===== config.mk =====
export PLATFORM = asap7
export DESIGN_NAME = aac_row_sequencer
export DESIGN_NICKNAME = d
export VERILOG_FILES = /design/src/rtl/aac_row_sequencer.sv
export SDC_FILE = /design/constraint.sdc
export NUM_CORES = 1
export LEC_CHECK = 0
export BUFFER_PORTS_ARGS = -buffer_cell BUFx2_ASAP7_75t_R
export CAP_MARGIN = 30
export CORE_ASPECT_RATIO = 0.7
export CORE_UTILIZATION = 45
export CORNER = WC
export CTS_BUF_LIST = BUFx8_ASAP7_75t_R
export DETAILED_ROUTE_END_ITERATION = 8
export PLACE_DENSITY = 0.84
export SYNTH_ARGS = -nofsm -noshare
export SYNTH_HDL_FRONTEND = slang
export SYNTH_SLANG_ARGS = --single-unit

===== constraint.sdc =====
# times in ps, capacitances in fF
create_clock -name clk -period 410 [get_ports clk]
set_input_delay 20.5 -clock clk [delete_from_list [all_inputs] [get_ports clk]]
set_output_delay 20.5 -clock clk [all_outputs]
set_load 5 [all_outputs]

===== src/rtl/aac_row_sequencer.sv =====
// Row sequencer for the 12+12 split adder-accumulator: streams products in, captures row sums out.
// Optional AAC_ROWTAG_EN adds res_row, the row index of the held result.
module aac_row_sequencer #(
    parameter int unsigned DATA_W = 24,
    parameter int unsigned LEN_W  = 8,
    parameter int unsigned ROW_W  = 8
) (
    input  logic              clk,
    input  logic              reset_n,
    input  logic              start,
    input  logic [LEN_W-1:0]  cfg_len,
    input  logic [ROW_W-1:0]  cfg_rows,
    output logic              busy,
    output logic              done,
    input  logic              in_valid,
    output logic              in_ready,
    input  logic [DATA_W-1:0] in_data,
    output logic              acc_aac,
    output logic [DATA_W-1:0] acc_a,
    input  logic [DATA_W-1:0] acc_out,
    output logic              res_valid,
    input  logic              res_ready,
`ifdef AAC_ROWTAG_EN
    output logic [ROW_W-1:0]  res_row,
`endif
    output logic [DATA_W-1:0] res_data
);

    typedef enum logic [1:0] {
        S_IDLE  = 2'd0,
        S_ACCUM = 2'd1,
        S_CAPT  = 2'd2
    } state_t;

    state_t             r_state;
    state_t             w_next;
    logic [LEN_W-1:0]   r_col_cnt;
    logic [LEN_W-1:0]   r_last_col;
    logic [LEN_W-1:0]   w_col_nxt;
    logic [ROW_W-1:0]   r_row_cnt;
    logic [ROW_W-1:0]   r_last_row;
    logic               r_done;
    logic               r_res_valid;
    logic [DATA_W-1:0]  r_res_data;
    logic               w_capture;
    logic               w_last_row;
    logic               w_take_beat;
`ifdef AAC_ROWTAG_EN
    logic [ROW_W-1:0]   r_res_row;
`endif

    assign w_last_row = (r_row_cnt == r_last_row);

    // Next state and accumulator drive; a CAPT cycle that frees a row also accepts the next row's first beat
    always_comb begin
        w_next      = r_state;
        w_col_nxt   = r_col_cnt;
        w_capture   = 1'b0;
        w_take_beat = 1'b0;
        in_ready    = 1'b0;
        acc_aac     = 1'b0;
        acc_a       = '0;
        case (r_state)
            S_IDLE: begin
                if (start) begin
                    w_next = S_ACCUM;
                end
            end
            S_ACCUM: begin
                in_ready    = 1'b1;
                acc_aac     = 1'b1;
                w_take_beat = in_valid;
            end
            S_CAPT: begin
                acc_aac = 1'b1;
                if (!r_res_valid || res_ready) begin
                    w_capture = 1'b1;
                    if (w_last_row) begin
                        w_next = S_IDLE;
                    end else begin
                        w_next      = S_ACCUM;
                        in_ready    = 1'b1;
                        w_take_beat = in_valid;
                    end
                end
            end
            default: begin
                w_next = S_IDLE;
            end
        endcase

        if (w_take_beat) begin
            acc_a   = in_data;
            acc_aac = (r_col_cnt != '0);
            if (r_col_cnt == r_last_col) begin
                w_col_nxt = '0;
                w_next    = S_CAPT;
            end else begin
                w_col_nxt = r_col_cnt + 1'b1;
            end
        end
    end

    always_ff @(posedge clk or negedge reset_n) begin
        if (!reset_n) begin
            r_state <= S_IDLE;
        end else begin
            r_state <= w_next;
        end
    end

    // Job configuration and counters; cfg value 0 wraps to all-ones, encoding the full 2^W count
    always_ff @(posedge clk or negedge reset_n) begin
        if (!reset_n) begin
            r_col_cnt  <= '0;
            r_row_cnt  <= '0;
            r_last_col <= '0;
            r_last_row <= '0;
        end else if (r_state == S_IDLE) begin
            if (start) begin
                r_last_col <= LEN_W'(cfg_len - 1'b1);
                r_last_row <= ROW_W'(cfg_rows - 1'b1);
                r_col_cnt  <= '0;
                r_row_cnt  <= '0;
            end
        end else begin
            r_col_cnt <= w_col_nxt;
            if (w_capture) begin
                r_row_cnt <= r_row_cnt + 1'b1;
            end
        end
    end

    // Result register: a new capture wins over a same-cycle read
    always_ff @(posedge clk or negedge reset_n) begin
        if (!reset_n) begin
            r_res_valid <= 1'b0;
            r_res_data  <= '0;
            r_done      <= 1'b0;
`ifdef AAC_ROWTAG_EN
            r_res_row   <= '0;
`endif
        end else begin
            r_done <= w_capture && w_last_row;
            if (w_capture) begin
                r_res_valid <= 1'b1;
                r_res_data  <= acc_out;
`ifdef AAC_ROWTAG_EN
                r_res_row   <= r_row_cnt;
`endif
            end else if (res_ready) begin
                r_res_valid <= 1'b0;
            end
        end
    end

    assign busy      = (r_state != S_IDLE);
    assign done      = r_done;
    assign res_valid = r_res_valid;
    assign res_data  = r_res_data;
`ifdef AAC_ROWTAG_EN
    assign res_row   = r_res_row;
`endif

endmodule


After elaboration in Yosys (flattened, before gate mapping)
Index checks and enable logic that the tools add are counted. W data, S select, Z words.

Register bits: 60. Bits in latches: 0. RAM bits: 0. Bits in read-only memories: 0. Bits of input ports: 69. Word-level logic and storage cells: 55. Memories: 0.

$add $sub $neg: 4. $mul: 0. Div/mod/pow operators: 0. $lt $le $gt $ge: 0. Equal/unequal tests: 5. Shift operators: 0. Multiplexer cells: 25. Bitwise gates (word level): 0. Reduce and logical (&&, ||, !) cells: 13.

Operators with widths (number): $mux W8 (6); $mux W24 (1); $add A8 B1 Y8 const B (2); $eq A8 B8 Y1 (2); $sub A8 B1 Y8 const B (2); $mux W1 (11); $mux W2 (4); $reduce_bool A2 Y1 (4); $reduce_bool A8 Y1 (1); $pmux W2 S3 (1); $reduce_and A2 Y1 (3); $pmux W1 S2 (2); $eq A2 B1 Y1 const B (1); $eq A2 B2 Y1 const B (1); $logic_not A2 Y1 (1); $ne A2 B2 Y1 const B (1); $reduce_or A2 Y1 (1); $logic_and A1 B1 Y1 (1); $logic_not A1 Y1 (1); $logic_or A1 B1 Y1 (1).

Depth between registers and ports, before layout
Gate-level depths: netlist of run 1.

Word-level depth: 6. Mapped depth: 8. Gate-level depth less buffers: 5.

Worst setup path before layout of run 1
OpenSTA, ideal clock, no wires.

Path kind: flip-flop to flip-flop. From: reg r_row_cnt[1]. To: reg r_row_cnt[7]. Data arrival time: 371.0 ps. Setup slack: 5.6 ps. Cell stages (with the launch flop): 6. Buffers on the path: 0. Cell sequence: DFFASRHQNx1 OR3x1 OR5x1 OR4x1 NOR2x1 OR2x2.

Word-level cells in the longest chain between the ends: 3.

RTL lines: start: declaration (RTL line 40) `logic [ROW_W-1:0] r_row_cnt;`; start signal: assignment (RTL line 129) `r_row_cnt <= r_row_cnt + 1'b1;`; $add A8 B1 Y8 (RTL line 129); $mux W8 (RTL line 128) `if (w_capture) begin`; $mux W8 (RTL line 119) `end else if (r_state == S_IDLE) begin`.

No other way between the ends. The select of a mux whose other input is x is not followed. A chain may end at the register's enable or synchronous reset.

Worst setup path in the final report of run 1
From: reg r_row_cnt[5]. To: out acc_a[15].

Word-level cells in the longest chain between the ends: 5.

RTL lines: $eq A8 B8 Y1 (RTL line 52) `assign w_last_row = (r_row_cnt == r_last_row);`; $mux W1 (RTL line 78) `if (w_last_row) begin`; $mux W1 (RTL line 76) `if (!r_res_valid || res_ready) begin`; $pmux W1 S2 (RTL line 63) `case (r_state)`; $mux W24 (RTL line 92) `if (w_take_beat) begin`; end: declaration (RTL line 19) `output logic [DATA_W-1:0] acc_a,`.

No other way between the ends.

==> impl_results.md, run 1 <==
- Status: finished, violations left
- Failing checks: setup timing
- DP Area: between 60 and 70 um^2
- Max Cap Viol: 0
- Number of vias per cell: 6.35
- Slew Limit Fails: 0
- Pwr dens: 5450 nW/um^2
- Inserted Diodes: 0
- Startpoint Class: flop
- Skew final: 4.63 ps
- CTS root buf: BUFx8
- Dominant cell type by area after synthesis: DFFASRHQNx1
- Clock Latency Late Sink: 75 ps
- Min-Delay Path Class: in2reg
- Crit path time final: 471 ps
- Netlist cell types: 34
- Synth top area share: 46.3%
- Die area: between 150 and 200 um^2
- Finished Cell Area: 70.4 um^2
- CTS Buf Count: 9
- Worst Setup End Kind: primary output
- DP Worst Slack: -15.6 ps
- Synth async-reset ratio: 100%
- Worst-path clk slew: 23 ps
- Peak supply drop: 1860 uV
- Die Y: roughly 11 um
- Final setup vio count: 35
- Synthesized area per cell: 0.144 um^2
- Initial Utilization: between 40% and 50%
- Routing usage on M2: ~22%
- Top FF cell, synth: DFFASRHQNx1
- Unrepaired setup endpoints after global routing: true
- Fraction of layout cells with a size suffix above 1: between 50 and 60%
- ANT nets after route: 0
- Required time of the critical path: 390 ps
- Flip-flop and latch count after synthesis: 60
- Synth top area cells: DFFASRHQNx1 (46%), AND2x2 (9.4%), AO21x1 (5.2%)
- Most Crowded Layer GR: M2
- Synth-to-layout area growth: 43.4%
- Clock Sinks: 60
- Vias after detailed routing: 4102
- Port bufs: 121
- Number of global-route vias before repair: 3813
- # H-tree levels: 3
- I/O Pins: 122
- Final wirelength: 1170 um
- Clock buffer depth: 2
- Post-Synthesis Cells: 342
- Final net count: 646
- Routability Congestion: 0.582
- DR pass1 iterations: 4
- Largest net degree at the start of global routing: 34
- Final core occ: about 66%
- Worst Path Max Fanout: 7
- Global-route wire length before repair: 1850 um
- Hpwl dp: 853 um
- Worst Path Class, Setup: reg2out
- Post-Synthesis Cell Area: 49.1 um^2
- Die X: 14.5 um
- GRT Total Usage: 9.27%
- Final hold slack: 1.16 ps
- Standard-cell rows: 32
- M4 usage: ~3.4%
- Most common library cells after synthesis: DFFASRHQNx1 (60), AND2x2 (53), INVx1 (43)
- Synthesis Warnings: 1
- F_max: 2120 MHz
- Final worst-path cycle share: 115%
- Number of DRC violations after detailed-routing iteration 0: 101
- Final Power: 384 uW
- WP data arrival: 451 ps
- Max_slew headroom: a little under a third
- Fin. Hold Viols: 0
- GRT overflow: 0
- Clock tree from TritonCTS: done
- Worst setup margin: -61.2 ps
- Most numerous cell in the Yosys netlist: DFFASRHQNx1
- M3 usage: approximately 17%
- DRC Markers: 0
- Worst Tran Pin Value: 222 ps
- Seq/Total Area, Yosys: 46.3%
- Core Area: 107 um^2
- DR WL/cell: 1.80 um
- Leakage Power: slightly below 900 nW
[report_power, final]
group	total (mW)	internal, mW	switching (mW)
registers	0.133	0.117	0.0154
logic	0.127	0.0734	0.0527
clock network	0.124	0.0693	0.0545
total	0.384	0.260	0.123
[stage by stage]
stage | TNS, ps | instances
finish | -1631 | 646
global route | -1976 | 646
CTS | -1384 | 639
detailed placement | -389 | 606
global placement | -165 | 606
floorplan | 0 | 401
[layer usage]
metal | vias up | wire, um | part of all wire [%]
M7 | - | 0 | 0
M6 | 0 | 0 | 0
M5 | 0 | 54 | 4.6
M4 | 65 | 136 | 12
M3 | 309 | 519 | 45
M2 | 2194 | 455 | 39
M1 | 1534 | - | -
[logic make-up (layout without fill, tap and decap cells)]
group	after synthesis	in the layout	synth area share (%)
AND/OR/NAND/NOR	124	124	22.6
flip-flops	60	60	46.3
buffers and inverters	59	236	6.53
XOR/XNOR	25	25	8.19
other	1	60	0.0891
AO/OA/AOI/OAI	73	77	16.2
[worst paths after layout]
| check | from | depth (start not counted) | endpoint | slack (ps) |
|---|---|---|---|---|
| min reg2reg | r_last_col[0] | 1 | r_last_col[0] | 88 |
| max reg2reg | r_row_cnt[5] | 8 | r_col_cnt[1] | -22 |
| max in group asynchronous | reset_n | 3 | r_col_cnt[1] | 323 |
| max | r_row_cnt[5] | 6 | acc_a[15] | -61 |
| min in group asynchronous | reset_n | 3 | r_row_cnt[3] | 2 |
| min | acc_out[23] | 3 | res_data[23] | 1 |
[critical path: stages, from the launching register on]
cell         delay [ps]
DFFASRHQNx1         100
XNOR2x2              53
AND4x1               56
AOI21x1              34
OA21x2               60
AND2x2               42
BUFx6f               30
[area by class of cell]
class | count | area [um^2]
clock buffer | 10 | 1.75
sequential | 60 | 22.7
clock inverter | 6 | 0.467
fill | 520 | 36.9
tap | 64 | 1.87
inverter | 44 | 1.94
multi-input combinational | 226 | 24.0
timing repair buffer | 176 | 15.1
tie | 60 | 2.62
[timing repair]
item	4_1_cts	5_1_grt
hold buffers	7	1
resized for setup	76	11
setup endpoints to repair	36	37
gates cloned	3	1
setup buffers	7	6
endpoints found under the hold margin	38	1
pin swaps	34	22
[layout by cell type (no fill, tap or decap), drive strengths merged]
| cell type | count |
|---|---|
| AND2 | 53 |
| AND3 | 16 |
| AND4 | 3 |
| AND5 | 1 |
| AO21 | 31 |
| AO22 | 14 |
| AO32 | 1 |
| AOI21 | 13 |
| AOI22 | 1 |
| AOI221 | 1 |
| BUF | 186 |
| DFFASRHQN | 60 |
| INV | 50 |
| NAND2 | 11 |
| NOR2 | 12 |
| OA21 | 10 |
| OA211 | 1 |
| OAI21 | 5 |
| OR2 | 8 |
| OR3 | 10 |
| OR4 | 9 |
| OR5 | 1 |
| TIEHI | 60 |
| XNOR2 | 16 |
| XOR2 | 9 |
[flip-flops by register name, indices dropped and copies added, names as in the netlist]
name and flops:
r_last_col 8, r_col_cnt 8, res_data 24, done 1, r_state 2, res_valid 1, r_row_cnt 8, r_last_row 8
(Power assumes the default switching activity.)
==> inputs of run 2 (changes only) <==
Settings changed: PLACE_DENSITY 0.84 to 0.85.
==> run 2 against run 1 <==
Critical path depth unchanged. Utilization grew 0.11 points. Sequential share of layout area shrank 0.053 points. Clock skew fell by 0.62 ps. Sequential power about the same. The flow finishes with violations (hold timing, setup timing).
==> impl_results.md, run 2 (synthesized netlist as in run 1, its figures left out) <==
- I/O Pins: 122 (unchanged)
- Fraction of layout cells with a size suffix above 1: 52.1% (+0.75 points)
- Pwr dens: 5400 nW/um^2 (-0.79%)
- Worst-path clk slew: 22 ps (about the same)
- Die X: 14.5 um (unchanged)
- DR WL/cell: 1.85 um (+2.6%)
- Die area: 156 um^2 (unchanged)
- Commonest non-fill, non-tap cell in the layout: BUFx2
- DP Area: 63.5 um^2 (-0.71%)
- Routability Congestion: 0.614 (+5.5%)
- Largest net degree at the start of global routing: 61 (+79%)
- Vias after detailed routing: 4092 (-0.24%)
- Worst setup margin: -59.2 ps (+2.02 ps)
- CTS root buf: BUFx8
- Leakage Power: 886 nW (+0.51%)
- Initial Utilization: 45.8% (unchanged)
- Clock Latency Late Sink: 75 ps (about the same)
- Final net count: 651 (+0.77%)
- Max_slew headroom: 12.6% (-18 points)
- Inserted Diodes: 0 (unchanged)
- Core Area: 107 um^2 (unchanged)
- Post-Place Cells: 602 (-0.66%)
- # H-tree levels: 3 (unchanged)
- Port bufs: 121 (unchanged)
- Slew Limit Fails: 0 (unchanged)
- GRT Total Usage: 9.63% (+0.36 points)
- Number of DRC violations after detailed-routing iteration 0: 142 (+41%)
- Final setup vio count: 35 (unchanged)
- Worst Path Max Fanout: 7 (unchanged)
- Area occupied by multi-input gates: 23.6 um^2 (-1.5%)
- Final hold slack: -5.15 ps (-6.31 ps)
- Clock tree from TritonCTS: done
- Skew final: 4.01 ps (-0.621 ps)
- Failing checks: hold timing, setup timing
- Final worst-path cycle share: 114% (-0.49 points)
- Crit path time final: 469 ps (-2.02 ps)
- DRC Markers: 0 (unchanged)
- Unrepaired setup endpoints after global routing: true
- Clock buffer depth: 2 (unchanged)
- Worst Tran Pin Value: 280 ps (+57.6 ps)
- DP Worst Slack: -27.2 ps (-11.6 ps)
- Setup TNS: -1505 ps (+126 ps)
- Final Non-Filler Cells: 651 (+0.77%)
- Min-Delay Path Class: in2async
- Worst Path Class, Setup: reg2out
- Max Cap Viol: 0 (unchanged)
- Clock Sinks: 60 (unchanged)
- Required time of the critical path: 390 ps (about the same)
- CTS Buf Count: 9 (unchanged)
- Number of global-route vias before repair: 3805 (-0.21%)
- ANT nets after route: 0 (unchanged)
- Finished Cell Area: 70.5 um^2 (+0.17%)
- DR pass1 iterations: 4 (unchanged)
- Status: finished, violations left
- Hpwl dp: 878 um (+3.0%)
- Die Y: 10.7 um (unchanged)
- Final core occ: 65.7% (+0.11 points)
- Final wirelength: 1210 um (+3.4%)
- GRT overflow: 0 (unchanged)
- Standard-cell rows: 32 (unchanged)
- Max reg flops: 24 (unchanged)
- WP data arrival: 449 ps (-2 ps)
- Number of vias per cell: 6.29 (-1.0%)
- Worst Setup End Kind: primary output
- Peak supply drop: 2060 uV (+11%)
- Leading cell types in the layout, fill and taps excluded: BUFx2 (141), DFFASRHQNx1 (60), TIEHIx1 (60), AND2x2 (52), INVx1 (42)
- Startpoint Class: flop
- Global-route wire length before repair: 1890 um (+2.3%)
- F_max: 2130 MHz (+0.43%)
- Layout fillers: 499 (-4.0%)
- Fin. Hold Viols: 7 (+7)
- Synth-to-layout area growth: 43.6%
- Register Area: 22.7 um^2 (unchanged)
- Final Power: 381 uW (-0.62%)
[run 2: changes by cell type in the layout (fill, tap and decap cells not counted), moves of 2 or more]
cell | before | now
BUFx2 | 137 | 141
BUFx6f | 28 | 30
AND2x2 | 45 | 52
AND2x4 | 8 | 1
INVx5 | 1 | 3
[run 2: power breakdown]
group	internal [mW]	switching (mW)	total, mW	leakage [nW]
Sequential	0.117	0.0161	0.134	126
Clock	0.0653	0.0575	0.123	40.0
Combinational	0.0723	0.0517	0.125	720
[run 2: final timing paths]
| kind | startpoint | end | slack (ps) | depth (start not counted) |
|---|---|---|---|---|
| setup / recovery | r_last_row[6] | acc_a[0] | -59 | 6 |
| hold / removal | reset_n | res_data[10] | -5 | 1 |
| setup reg to reg | res_valid | r_row_cnt[3] | -12 | 7 |
| hold reg to reg | r_last_col[0] | r_last_col[0] | 91 | 1 |
| max in group asynchronous | reset_n | r_col_cnt[0] | 350 | 1 |
| min in group clk | acc_out[3] | res_data[3] | 3 | 3 |
[run 2: per-layer routing]
metal / wire length [um] / GRT usage [%] / vias to the layer above
M4: 150 / 3.58 / 71
M5: 61 / 3.49 / 2
M2: 444 / 22.4 / 2165
M7: 0 / 0 / -
M3: 548 / 18.0 / 310
M6: 0 / 0 / 0
M1: - / - / 1544
[run 2: layout make-up]
type	instances	share of cell area, %
multi-input cells	226	33.5
inverters	44	2.77
clock buffers	9	2.23
repair buffers	181	22.0
flip-flops and latches	60	32.2
tie cells	60	3.72
clock inverters	7	0.889
well taps	64	2.65
[run 2: critical path, stage by stage, from the launching register on]
cell	delay, ps
DFFASRHQNx1	102
XNOR2x2	52
AND4x2	53
AOI21x1	33
OA21x2	60
AND2x2	42
BUFx6f	30
[run 2: timing repair]
item,CTS,global route
cloned,4,0
setup endpoints to repair,35,39
setup buffers,10,5
pin swaps,38,26
endpoints found under the hold margin,5,9
hold buffers,5,9
gates resized for setup,77,9
==> inputs of run 3 (changes only) <==
Settings changed: CAP_MARGIN 30 to default, PLACE_DENSITY 0.85 to 0.75.
==> run 3 against run 2 <==
The run ends with setup timing unresolved. Utilization is 0.42 points lower. Critical path depth unchanged. Cell count is 1.1% lower. Sequential share of layout area grew 0.21 points. Setup slack improved by 5.6 ps. Clock power is essentially flat. Largest cell class unchanged.
==> impl_results.md, run 3 (synthesized netlist as in run 1, its figures left out) <==
- Die X: 14.5 um (unchanged)
- Die area: 156 um^2 (unchanged)
- Worst-path clk slew: 21 ps (about the same)
- Required time of the critical path: 390 ps (about the same)
- Hpwl dp: 816 um (-7.1%)
- Slew Limit Fails: 0 (unchanged)
- GRT Total Usage: 8.99% (-0.64 points)
- DP Area: 64.3 um^2 (+1.2%)
- CTS root buf: BUFx8
- DR pass1 iterations: 3 (-1)
- Finished Cell Area: 70.1 um^2 (-0.64%)
- Final wirelength: 1120 um (-7.1%)
- ANT nets after route: 0 (unchanged)
- Synth-to-layout area growth: 42.7%
- Die Y: 10.7 um (unchanged)
- Final Non-Filler Cells: 644 (-1.1%)
- Number of global-route vias before repair: 3772 (-0.87%)
- Fraction of layout cells with a size suffix above 1: 51.2% (-0.92 points)
- Max reg flops: 24 (unchanged)
- Final hold slack: 2.04 ps (+7.20 ps)
- Standard-cell rows: 32 (unchanged)
- Final Power: 381 uW (about the same)
- Commonest non-fill, non-tap cell in the layout: BUFx2
- Number of DRC violations after detailed-routing iteration 0: 80 (-44%)
- Logic pwr share: 32.4% (-0.3 points)
- Cell Int Power: 262 uW (+2.8%)
- Max stage delay cell, worst path: DFFASRHQNx1
- Leading cell types in the layout, fill and taps excluded: BUFx2 (134), DFFASRHQNx1 (60), TIEHIx1 (60), AND2x2 (48), INVx1 (44)
- CTS Buf Count: 9 (unchanged)
- Leakage Power: 876 nW (-1.1%)
- F_max: 2160 MHz (+1.2%)
- I/O Pins: 122 (unchanged)
- Vias after detailed routing: 3891 (-4.9%)
- Worst Setup End Kind: primary output
- Largest net degree at the start of global routing: 46 (-25%)
- Clock tree from TritonCTS: done
- Clock Power Share: 32.7% (+0.5 points)
- # H-tree levels: 3 (unchanged)
- DR WL/cell: 1.74 um (-6.0%)
- Final net count: 644 (-1.1%)
- GRT overflow: 0 (unchanged)
- Initial Utilization: 45.8% (unchanged)
- Fin. Hold Viols: 0 (-7)
- Clock buffer depth: 2 (unchanged)
- Critical path, cell by cell: XNOR2x2 > AND4x2 > AOI21x1 > OA21x2 > AND2x2 > BUFx6f
- Port bufs: 121 (unchanged)
- Switching power: 118 uW (-5.9%)
- Switching share of power: 30.9% (-1.9 points)
- Final setup vio count: 35 (unchanged)
- Inserted Diodes: 0 (unchanged)
- Unrepaired setup endpoints after global routing: true
- Status: finished, violations left
- Routability Congestion: 0.552 (-10%)
- Clock Latency Late Sink: 74 ps (about the same)
- Min-Delay Path Class: in2reg
- Global-route wire length before repair: 1790 um (-5.6%)
- Worst Path Max Fanout: 7 (unchanged)
- Worst Path Class, Setup: reg2out
- Crit path time final: 464 ps (-5.55 ps)
- Number of vias per cell: 6.04 (-3.9%)
- DRC Markers: 0 (unchanged)
- Peak supply drop: 2460 uV (+19%)
- Pwr dens: 5440 nW/um^2 (+0.59%)
- Sequential power share: 34.9% (-0.2 points)
- Final worst-path cycle share: 113% (-1.4 points)
- Skew final: 3.95 ps (-0.0636 ps)
- Clock Sinks: 60 (unchanged)
- Bufs and invs on worst path: 1 (unchanged)
- Core Area: 107 um^2 (unchanged)
- Worst setup margin: -53.7 ps (+5.55 ps)
- Post-Place Cells: 611 (+1.5%)
- Failing checks: setup timing
- Worst Tran Pin Value: 225 ps (-54.4 ps)
- Delay-heaviest family, CP: flip-flops
- Startpoint Class: flop
- Crit path largest cell delay: 102 ps (about the same)
- WP data arrival: 443 ps (-6 ps)
- Max_slew headroom: 29.6% (+17 points)
- Max Cap Viol: 0 (unchanged)
## run 3: cell types whose count changed in the layout (fill, tap and decap cells not counted), sizes merged
cell and change:
INV -2, BUF -5
## run 3: worst register-to-register path, stage delays in order, from the launching register on
cell and delay, ps:
DFFASRHQNx1 91, XNOR2x2 61, AND4x1 35, BUFx2 34
BUFx3 26, BUFx3 29, AO21x2 46, AOI221x1 31
BUFx6f 36, AO22x2 36
## run 3: path summary, 6_finish.rpt
kind	slack, ps	endpoint	start	cells past startpoint
min in group asynchronous	3	res_data[9]	reset_n	2
worst min-delay path	2	res_data[12]	acc_out[12]	3
worst min register to register	89	r_last_col[0]	r_last_col[0]	1
worst max register to register	-43	r_col_cnt[4]	r_row_cnt[7]	9
max in group asynchronous	268	res_data[3]	reset_n	3
worst max-delay path	-54	acc_a[12]	r_last_row[2]	6
## run 3: final cells by class
cell class	instances	area, um^2
Clock buffer	11	1.92
Clock inverter	5	0.321
Fill cell	566	37.2
Inverter	44	1.94
Multi-Input combinational cell	226	23.9
Sequential cell	60	22.7
Tap cell	64	1.87
Tie cell	60	2.62
Timing Repair Buffer	174	14.8
## run 3: metrics by stage
| stage | util [%] | setup WS, ps | setup TNS [ps] |
|---|---|---|---|
| floorplan | - | 5.58 | 0 |
| global placement | 59.9 | -17.6 | -216 |
| detailed placement | 59.9 | -16.8 | -298 |
| CTS | 65.0 | -61.4 | -1759 |
| global route | 65.3 | -69.7 | -2124 |
| finish | 65.3 | -53.7 | -1649 |
## run 3: what timing repair did
action                                  CTS  global route
setup buffers                             8             1
endpoints found under the setup margin   29            40
resized for setup                        77             9
pin swaps                                37            26
hold buffers                              7             0
endpoints found under the hold margin    50             0
cloned                                    4             0
## run 3: power groups by stage
stage | clock network [mW] | registers, mW | logic (mW)
4_1_cts | 0.127 | 0.133 | 0.122
5_1_grt | 0.130 | 0.134 | 0.128
3_5_place_dp | 0 | 0.135 | 0.113
6_report | 0.125 | 0.133 | 0.123
3_3_place_gp | 0 | 0.134 | 0.111
2_1_floorplan | 0 | 0.135 | 0.0767
## run 3: metal layers
metal  track usage, %  part of all wire [%]  vias to the layer above  wire length [um]
M5               2.74                   4.3                        0                48
M6                  0                     0                        0                 0
M7                  0                     0                        -                 0
M3               17.0                    45                      264               503
M4               3.00                    11                       55               122
M2               21.4                    40                     2041               444
M1                  -                     -                     1531                 -
